`src/rtl/minterm_sweeper.sv`:
```
// Purpose : programmable N-input truth table swept over all 2^N input vectors, each held D cycles.
// Latency : start sampled at edge k -> vec_out=0 / func_out=table[0] / busy=1 after edge k; done one cycle after last sample.
// Backpr. : none; start is sampled only in IDLE, abort wins over a coincident sample (that sample is dropped).
//
// Ports
//   clk, rst_n        rising-edge clock, asynchronous active-low reset
//   tt_load, tt_data  truth-table load (IDLE only); bit i is f(vector i)
//   dwell             cycles per vector, latched at start; 0 behaves as 1
//   start, abort      begin sweep (IDLE only) / cancel sweep (RUN only)
//   vec_out           current input vector, MSB is input "A"
//   func_out          table value for vec_out, registered alongside vec_out
//   sample            high on the last dwell cycle of each vector
//   ones_cnt          number of sampled vectors whose function value is 1
//   busy, done        sweep in progress / one-cycle end-of-sweep pulse

module minterm_sweeper #(
    parameter int N_IN    = 4,
    parameter int DWELL_W = 8
) (
    input  logic                   clk,
    input  logic                   rst_n,
    input  logic                   tt_load,
    input  logic [(1<<N_IN)-1:0]   tt_data,
    input  logic [DWELL_W-1:0]     dwell,
    input  logic                   start,
    input  logic                   abort,
    output logic [N_IN-1:0]        vec_out,
    output logic                   func_out,
    output logic                   sample,
    output logic [N_IN:0]          ones_cnt,
    output logic                   busy,
    output logic                   done
);

    localparam int NVEC = 1 << N_IN;

    typedef enum logic [1:0] {
        ST_IDLE = 2'd0,
        ST_RUN  = 2'd1,
        ST_DONE = 2'd2
    } state_t;

    state_t              state_q,  state_d;
    logic [NVEC-1:0]     tt_q,     tt_d;
    logic [DWELL_W-1:0]  dwell_q,  dwell_d;
    logic [DWELL_W-1:0]  cnt_q,    cnt_d;
    logic [N_IN-1:0]     vec_q,    vec_d;
    logic                func_q,   func_d;
    logic [N_IN:0]       ones_q,   ones_d;

    // Derived combinational terms
    logic [DWELL_W-1:0]  dwell_eff;
    logic [NVEC-1:0]     tt_sel;
    logic [N_IN-1:0]     vec_inc;
    logic                at_dwell_end;
    logic                at_last_vec;

    // A zero dwell would never let the 1..D counter match, so clamp it to 1.
    assign dwell_eff    = (dwell == '0) ? DWELL_W'(1) : dwell;

    // A load coinciding with start must already be visible for vector 0.
    assign tt_sel       = tt_load ? tt_data : tt_q;

    assign vec_inc      = vec_q + N_IN'(1);
    assign at_dwell_end = (cnt_q == dwell_q);
    assign at_last_vec  = (vec_q == {N_IN{1'b1}});

    //------------------------------------------------------------------
    // Next-state / datapath
    //------------------------------------------------------------------
    always_comb begin
        state_d = state_q;
        tt_d    = tt_q;
        dwell_d = dwell_q;
        cnt_d   = cnt_q;
        vec_d   = vec_q;
        func_d  = func_q;
        ones_d  = ones_q;

        unique case (state_q)
            ST_IDLE: begin
                if (tt_load) begin
                    tt_d = tt_data;
                end
                if (start && !abort) begin
                    state_d = ST_RUN;
                    dwell_d = dwell_eff;
                    ones_d  = '0;
                    vec_d   = '0;
                    cnt_d   = DWELL_W'(1);
                    func_d  = tt_sel[0];
                end
            end

            ST_RUN: begin
                if (abort) begin
                    // Abort outranks a coincident sample: ones_cnt keeps its
                    // partial value without this vector's contribution.
                    state_d = ST_IDLE;
                    vec_d   = '0;
                    func_d  = 1'b0;
                    cnt_d   = DWELL_W'(1);
                end else if (at_dwell_end) begin
                    ones_d = ones_q + (N_IN+1)'(func_q);
                    cnt_d  = DWELL_W'(1);
                    if (at_last_vec) begin
                        // Rollover ends the sweep; there is never a second pass.
                        state_d = ST_DONE;
                        vec_d   = '0;
                        func_d  = 1'b0;
                    end else begin
                        vec_d  = vec_inc;
                        func_d = tt_q[vec_inc];
                    end
                end else begin
                    cnt_d = cnt_q + DWELL_W'(1);
                end
            end

            ST_DONE: begin
                state_d = ST_IDLE;
            end

            default: begin
                state_d = ST_IDLE;
            end
        endcase
    end

    //------------------------------------------------------------------
    // State registers
    //------------------------------------------------------------------
    always_ff @(posedge clk or negedge rst_n) begin
        if (!rst_n) begin
            state_q <= ST_IDLE;
            tt_q    <= '0;
            dwell_q <= DWELL_W'(1);
            cnt_q   <= DWELL_W'(1);
            vec_q   <= '0;
            func_q  <= 1'b0;
            ones_q  <= '0;
        end else begin
            state_q <= state_d;
            tt_q    <= tt_d;
            dwell_q <= dwell_d;
            cnt_q   <= cnt_d;
            vec_q   <= vec_d;
            func_q  <= func_d;
            ones_q  <= ones_d;
        end
    end

    //------------------------------------------------------------------
    // Outputs
    //------------------------------------------------------------------
    assign vec_out  = vec_q;
    assign func_out = func_q;
    assign ones_cnt = ones_q;
    assign busy     = (state_q == ST_RUN);
    assign done     = (state_q == ST_DONE);
    assign sample   = (state_q == ST_RUN) && at_dwell_end;

endmodule
```
`config.mk`:
```
export PLATFORM = ihp-sg13g2
export DESIGN_NAME = minterm_sweeper
export DESIGN_NICKNAME = d
export VERILOG_FILES = /design/src/rtl/minterm_sweeper.sv
export SDC_FILE = /design/constraint.sdc
export NUM_CORES = 1
export LEC_CHECK = 0
export ABC_AREA = 1
export ABC_CLOCK_PERIOD_IN_PS = 2700
export BUFFER_PORTS_ARGS = -buffer_cell sg13g2_buf_2
export CAP_MARGIN = 30
export CORE_ASPECT_RATIO = 0.7
export CORE_MARGIN = 24
export CORE_UTILIZATION = 50
export CTS_BUF_LIST = sg13g2_buf_8
export CTS_CLUSTER_DIAMETER = 120
export DETAILED_ROUTE_END_ITERATION = 6
export PLACE_DENSITY = 0.8
export SKIP_LAST_GASP = 1
export SLEW_MARGIN = 25
export SYNTH_ARGS = -nofsm -noshare
export SYNTH_HDL_FRONTEND = slang
export SYNTH_SLANG_ARGS = --single-unit
```
`constraint.sdc`:
```
create_clock -name clk -period 2.7 [get_ports clk]
set_clock_uncertainty 0.2 [all_clocks]
set_input_delay 0.27 -clock clk [delete_from_list [all_inputs] [get_ports clk]]
set_output_delay 0.27 -clock clk [all_outputs]
set_load 0.01 [all_outputs]
```
# Word-level counts from Yosys, hierarchy flattened
# Cells that the tools add are included.
dict set report classes {
  n_addsub 3
  mux 27
  n_lt_le_gt_ge 1
  n_reduce_logical 12
  n_eq_ne 9
}
# cell n
set op_table {}
lappend op_table {{$mux 8} 4}
lappend op_table {{$mux 4} 4}
lappend op_table {{$pmux 8 s2} 1}
lappend op_table {{$mux 5} 3}
lappend op_table {{$pmux 5 s2} 1}
lappend op_table {{$add 8x1->8 const B} 1}
lappend op_table {{$eq 8x8->1} 1}
lappend op_table {{$logic_not 8->1} 1}
lappend op_table {{$mux 2} 4}
lappend op_table {{$pmux 4 s2} 1}
lappend op_table {{$mux 1} 6}
lappend op_table {{$ne 3x2->1 const B} 2}
lappend op_table {{$reduce_and 2->1} 3}
lappend op_table {{$reduce_and 3->1} 2}
lappend op_table {{$add 5x1->5} 1}
lappend op_table {{$lt 4x5->1 const B} 1}
lappend op_table {{$add 4x1->4 const B} 1}
lappend op_table {{$bmux 1 s4} 1}
lappend op_table {{$eq 4x4->1 const B} 1}
lappend op_table {{$ne 2x2->1 const B} 2}
lappend op_table {{$pmux 2 s2} 1}
lappend op_table {{$reduce_and 4->1} 1}
lappend op_table {{$eq 2x1->1 const B} 1}
lappend op_table {{$eq 2x2->1 const B} 1}
lappend op_table {{other kinds (6)} 7}
dict set report totals {
  register_bits 44
  inputBits 29
  output_inout_bits 13
}

# Depth between registers and ports, before layout
dict set report depth {
  ltp_word 7
  mapped_depth 10
  mapped_depth_nobuf 10
}

# Least setup slack after synthesis
# No wires, ideal clock.
dict set report synth_timing {
  path_kind {input to register}
  from {input start}
  to {register cnt_q[5]}
  n_path_buf 0
  path_slack_ps 1457
  path_stages 8
  setup_ps 119
  t_arrival_ps 925
  cell_sequence {inv_1 -> o21ai_1 -> nand2_2 -> nor2b_2 -> nand2_1 -> nor3_2 -> nand2_1 -> nor2b_1}
}
dict set report synth_between {
  elab_chain_cells 3
}
# element line_no
set synth_rtl {}
lappend synth_rtl {{start: declaration} 25} ;# input logic start,
lappend synth_rtl {{$logic_and 1x1->1} 85} ;# if (start && !abort) begin
lappend synth_rtl {{$ne 2x2->1 (no line)} n/a}
lappend synth_rtl {{$reduce_and 2->1 (no line)} n/a}
lappend synth_rtl {{end signal: assignment} 146} ;# cnt_q <= cnt_d;
lappend synth_rtl {{end: declaration} 46} ;# logic [DWELL_W-1:0] cnt_q, cnt_d;
# No other way between the ends.
# A chain may end at the register's enable or synchronous reset.

# Final worst setup path
dict set report layout_timing {
  from {register state_q[0]}
  to {register ones_q[0], in the netlist ones_cnt[0]}
}
dict set report layout_between {
  elab_chain_cells 3
}
# element line_no
set layout_rtl {}
lappend layout_rtl {{start: declaration} 43} ;# state_t state_q, state_d;
lappend layout_rtl {{start signal: assignment} 143} ;# state_q <= state_d;
lappend layout_rtl {{$eq 2x1->1 or $logic_not 2->1 (tied branches)} 80} ;# unique case (state_q)
lappend layout_rtl {{$ne 2x1->1 (no line), or another cell as far along} n/a}
lappend layout_rtl {{$reduce_and 4->1 (no line)} n/a}
lappend layout_rtl {{end signal: assignment} 149} ;# ones_q <= ones_d;
lappend layout_rtl {{end: declaration} 49} ;# logic [N_IN:0] ones_q, ones_d;
# Parallel ways exist; a longest one is shown, timed or not.

==> flow_metrics.py <==
metrics = {
    "outcome": {
        "status": "finished clean",
    },
    "clock_network": {
        "cts.path.max_buffers": 2,
        "clk_pin_slew_ps": 30,
        "htree_levels": 3,
        "cts_resized": 0,
        "holdBufCountCts": 0,
        "clock-sinks": 44,
        "cts_tree": "done",
        "clock_latency_ps": 170,
        "cts_made_buffers": 9,
        "root_buffer": "buf_8",
        "cts_setup_buffers": 0,
    },
    "pwr": {
        "power.total_mw": 2.16,
        "peakVddDrop_uv": 5140,
        "clockPowerShare_pct": 19.0,
        "switchingPower_uw": 489,
        "comb_power_share_pct": 21.0,
        "switching_share_pct": 22.6,
        "leakage_nw": 214,
        "p_per_area_nw_per_um2": 462,
        "pwr-share-seq_pct": 60.0,
        "internal_power_mw": 1.67,
    },
    "place": {
        "dp_hpwl_mm": 5.91,
        "place_area_sq_um": 4450,
        "dp.cells": 291,
        "port_buffers": 41,
        "place_congestion": 0.508,
    },
    "sta": {
        "finalSetupTns_ps": 0,
        "timing.hold.ws_ps": 81.1,
        "timing.fmax_mhz": 620,
        "final-hold-violation-count": 0,
        "fin_crit_ps": 1610,
        "relSlewSlack_pct": 84.8,
        "finalCritPeriodShare_pct": 59.8,
        "drv_fanout": 0,
        "drv_slew": 0,
        "tightest_slew_ps": 382,
        "rsz0062_at_grt": "no",
        "setup_viol": 0,
    },
    "routing": {
        "via_per_inst": 5.78,
        "metal4WireLength_microns": 199,
        "drtIter0Drc": 92,
        "drt-total-wl_mm": 7.41,
        "drc": 0,
        "first_pass_iters": 4,
        "dr_total_vias": 1757,
        "route.detailed.wl_per_inst_microns": 24.4,
        "antenna_left": 0,
        "wl_metal3_mm": 3.47,
        "wl_metal2_mm": 3.74,
    },
    "logic_synthesis": {
        "ys_seq_elements": 44,
        "avgSynthCellArea_sq_um": 16.6,
        "synth.cell_area_sq_um": 4010,
        "postSynthCellCount": 241,
        "ys_types": 25,
        "yosysWarnings": 1,
        "syn_nets": 270,
        "ys_seq_area_share_pct": 53.7,
    },
    "worst_setup_path": {
        "crit_type": "reg -> reg",
        "required_ps": 2550,
        "critPathCaptureType": "flip-flop",
        "path_max_fanout": 8,
        "cp.arrival_ps": 1470,
        "startpoint_type": "flip-flop",
    },
    "finish": {
        "syn_to_final_growth_pct": 16.6,
        "drive_gt1_share_pct": 20.7,
        "final_area_sq_um": 4680,
        "diodes": 0,
        "num-nets-final": 331,
        "stdcell_count": 304,
    },
    "global_routing": {
        "antenna_found_initial": 0,
        "grt_usage_pct": 5.54,
        "grt_pass1_wl_mm": 11.7,
        "grt_pass1_vias": 1864,
        "grt_overflow": 0,
        "grt_max_degree": 9,
    },
    "floorplanning": {
        "core_sq_um": 7690,
        "die_y_microns": 123,
        "dieArea_sq_um": 19100,
        "rows": 19,
        "tap_cells": 0,
        "pin_count": 42,
        "start_util_pct": 52.2,
        "die_width_microns": 155,
    },
    "job": {
        "drv_cap": 0,
    },
    "worst_hold_path": {
        "hold_class": "in -> reg",
    },
}
==> sequential cells by signal, indices dropped and copies added, names as in the netlist <==
register	flops
tt_q	16
func_out	1
cnt_q	8
state_q	2
ones_cnt	5
vec_out	4
dwell_q	8
==> layout by cell type, fill, tap and decap left out, drive strengths merged <==
| cell | synthesis | routed |
|---|---|---|
| mux2 | 19 | 19 |
| buf | 4 | 63 |
| a21oi | 11 | 11 |
| nor3 | 6 | 6 |
| nor4 | 1 | 1 |
| nand2b | 3 | 3 |
| nand3b | 1 | 1 |
| xnor2 | 12 | 12 |
| inv | 26 | 30 |
| nand3 | 17 | 17 |
| nand4 | 1 | 1 |
| dfrbpq | 44 | 44 |
| nor2b | 6 | 6 |
| nand2 | 47 | 47 |
| a22oi | 1 | 1 |
| nor2 | 26 | 26 |
| o21ai | 16 | 16 |
==> critical path, stage by stage, from the launching register on <==
cell	delay (ps)
dfrbpq_1	200
nor2_1	120
inv_1	70
nor3_1	310
inv_1	270
nand2_2	140
nand2b_2	90
nand2_1	60
nor2_1	50
==> path summary, 6_finish.rpt <==
path / from / slack (ps) / cells after the start / end
worst max-delay path: state_q[0] / 1090 / 8 / ones_cnt[0]
worst min-delay path: dwell[3] / 80 / 3 / dwell_q[3]
worst max register to register: state_q[0] / 1090 / 8 / ones_cnt[0]
worst min register to register: dwell_q[0] / 100 / 2 / dwell_q[0]
max in group asynchronous: rst_n / 1540 / 4 / tt_q[8]
min in group asynchronous: rst_n / 130 / 1 / ones_cnt[1]
==> through the flow <==
step	setup WS, ps	util, %
finish	1090	60.9
global route	901	60.9
CTS	1110	60.9
detailed placement	1110	57.8
global placement	1220	57.8
floorplan	1460	-
==> cell families after synthesis <==
logic type | share of synthesized area [%]
AO/OA/AOI/OAI | 6.65
AND/OR/NAND/NOR | 22.3
buffers and inverters | 4.43
multiplexers | 8.59
XOR/XNOR | 4.34
flip-flops | 53.7
==> metal layers <==
metal	share of wire, %	track usage (%)
Metal2	50	13.0
Metal4	2.7	0
Metal3	47	9.54
Metal5	0	0
==> final cells by class <==
cell class                 instances  area (sq um)
clock inverter                     4          21.8
fill                             403          3010
multi-input combinational        167          1680
clock buffer                       9           212
inverter                          26           145
sequential                        44          2160
timing repair buffer              54           466
==> power groups by stage <==
| stage | Sequential [mW] | Clock [mW] | Combinational, mW |
|---|---|---|---|
| after CTS | 1.30 | 0.418 | 0.456 |
| final | 1.30 | 0.411 | 0.454 |
| after global routing | 1.32 | 0.446 | 0.511 |
| after global placement | 1.30 | 0 | 0.439 |
| after floorplan | 1.28 | 0 | 0.332 |
| after detailed placement | 1.31 | 0 | 0.452 |
==> cells in the mapped netlist, drive strengths merged <==
| library cell | n | share of area (%) |
|---|---|---|
| a21oi | 11 | 2.8 |
| a22oi | 1 | 0.27 |
| buf | 4 | 0.81 |
| dfrbpq | 44 | 54 |
| inv | 26 | 3.6 |
| mux2 | 19 | 8.6 |
| nand2 | 47 | 8.9 |
| nand2b | 3 | 0.81 |
| nand3 | 17 | 3.8 |
| nand3b | 1 | 0.32 |
| nand4 | 1 | 0.27 |
| nor2 | 26 | 4.9 |
| nor2b | 6 | 1.4 |
| nor3 | 6 | 1.5 |
| nor4 | 1 | 0.27 |
| o21ai | 16 | 3.6 |
| xnor2 | 12 | 4.3 |
(Power assumes the default switching activity.)
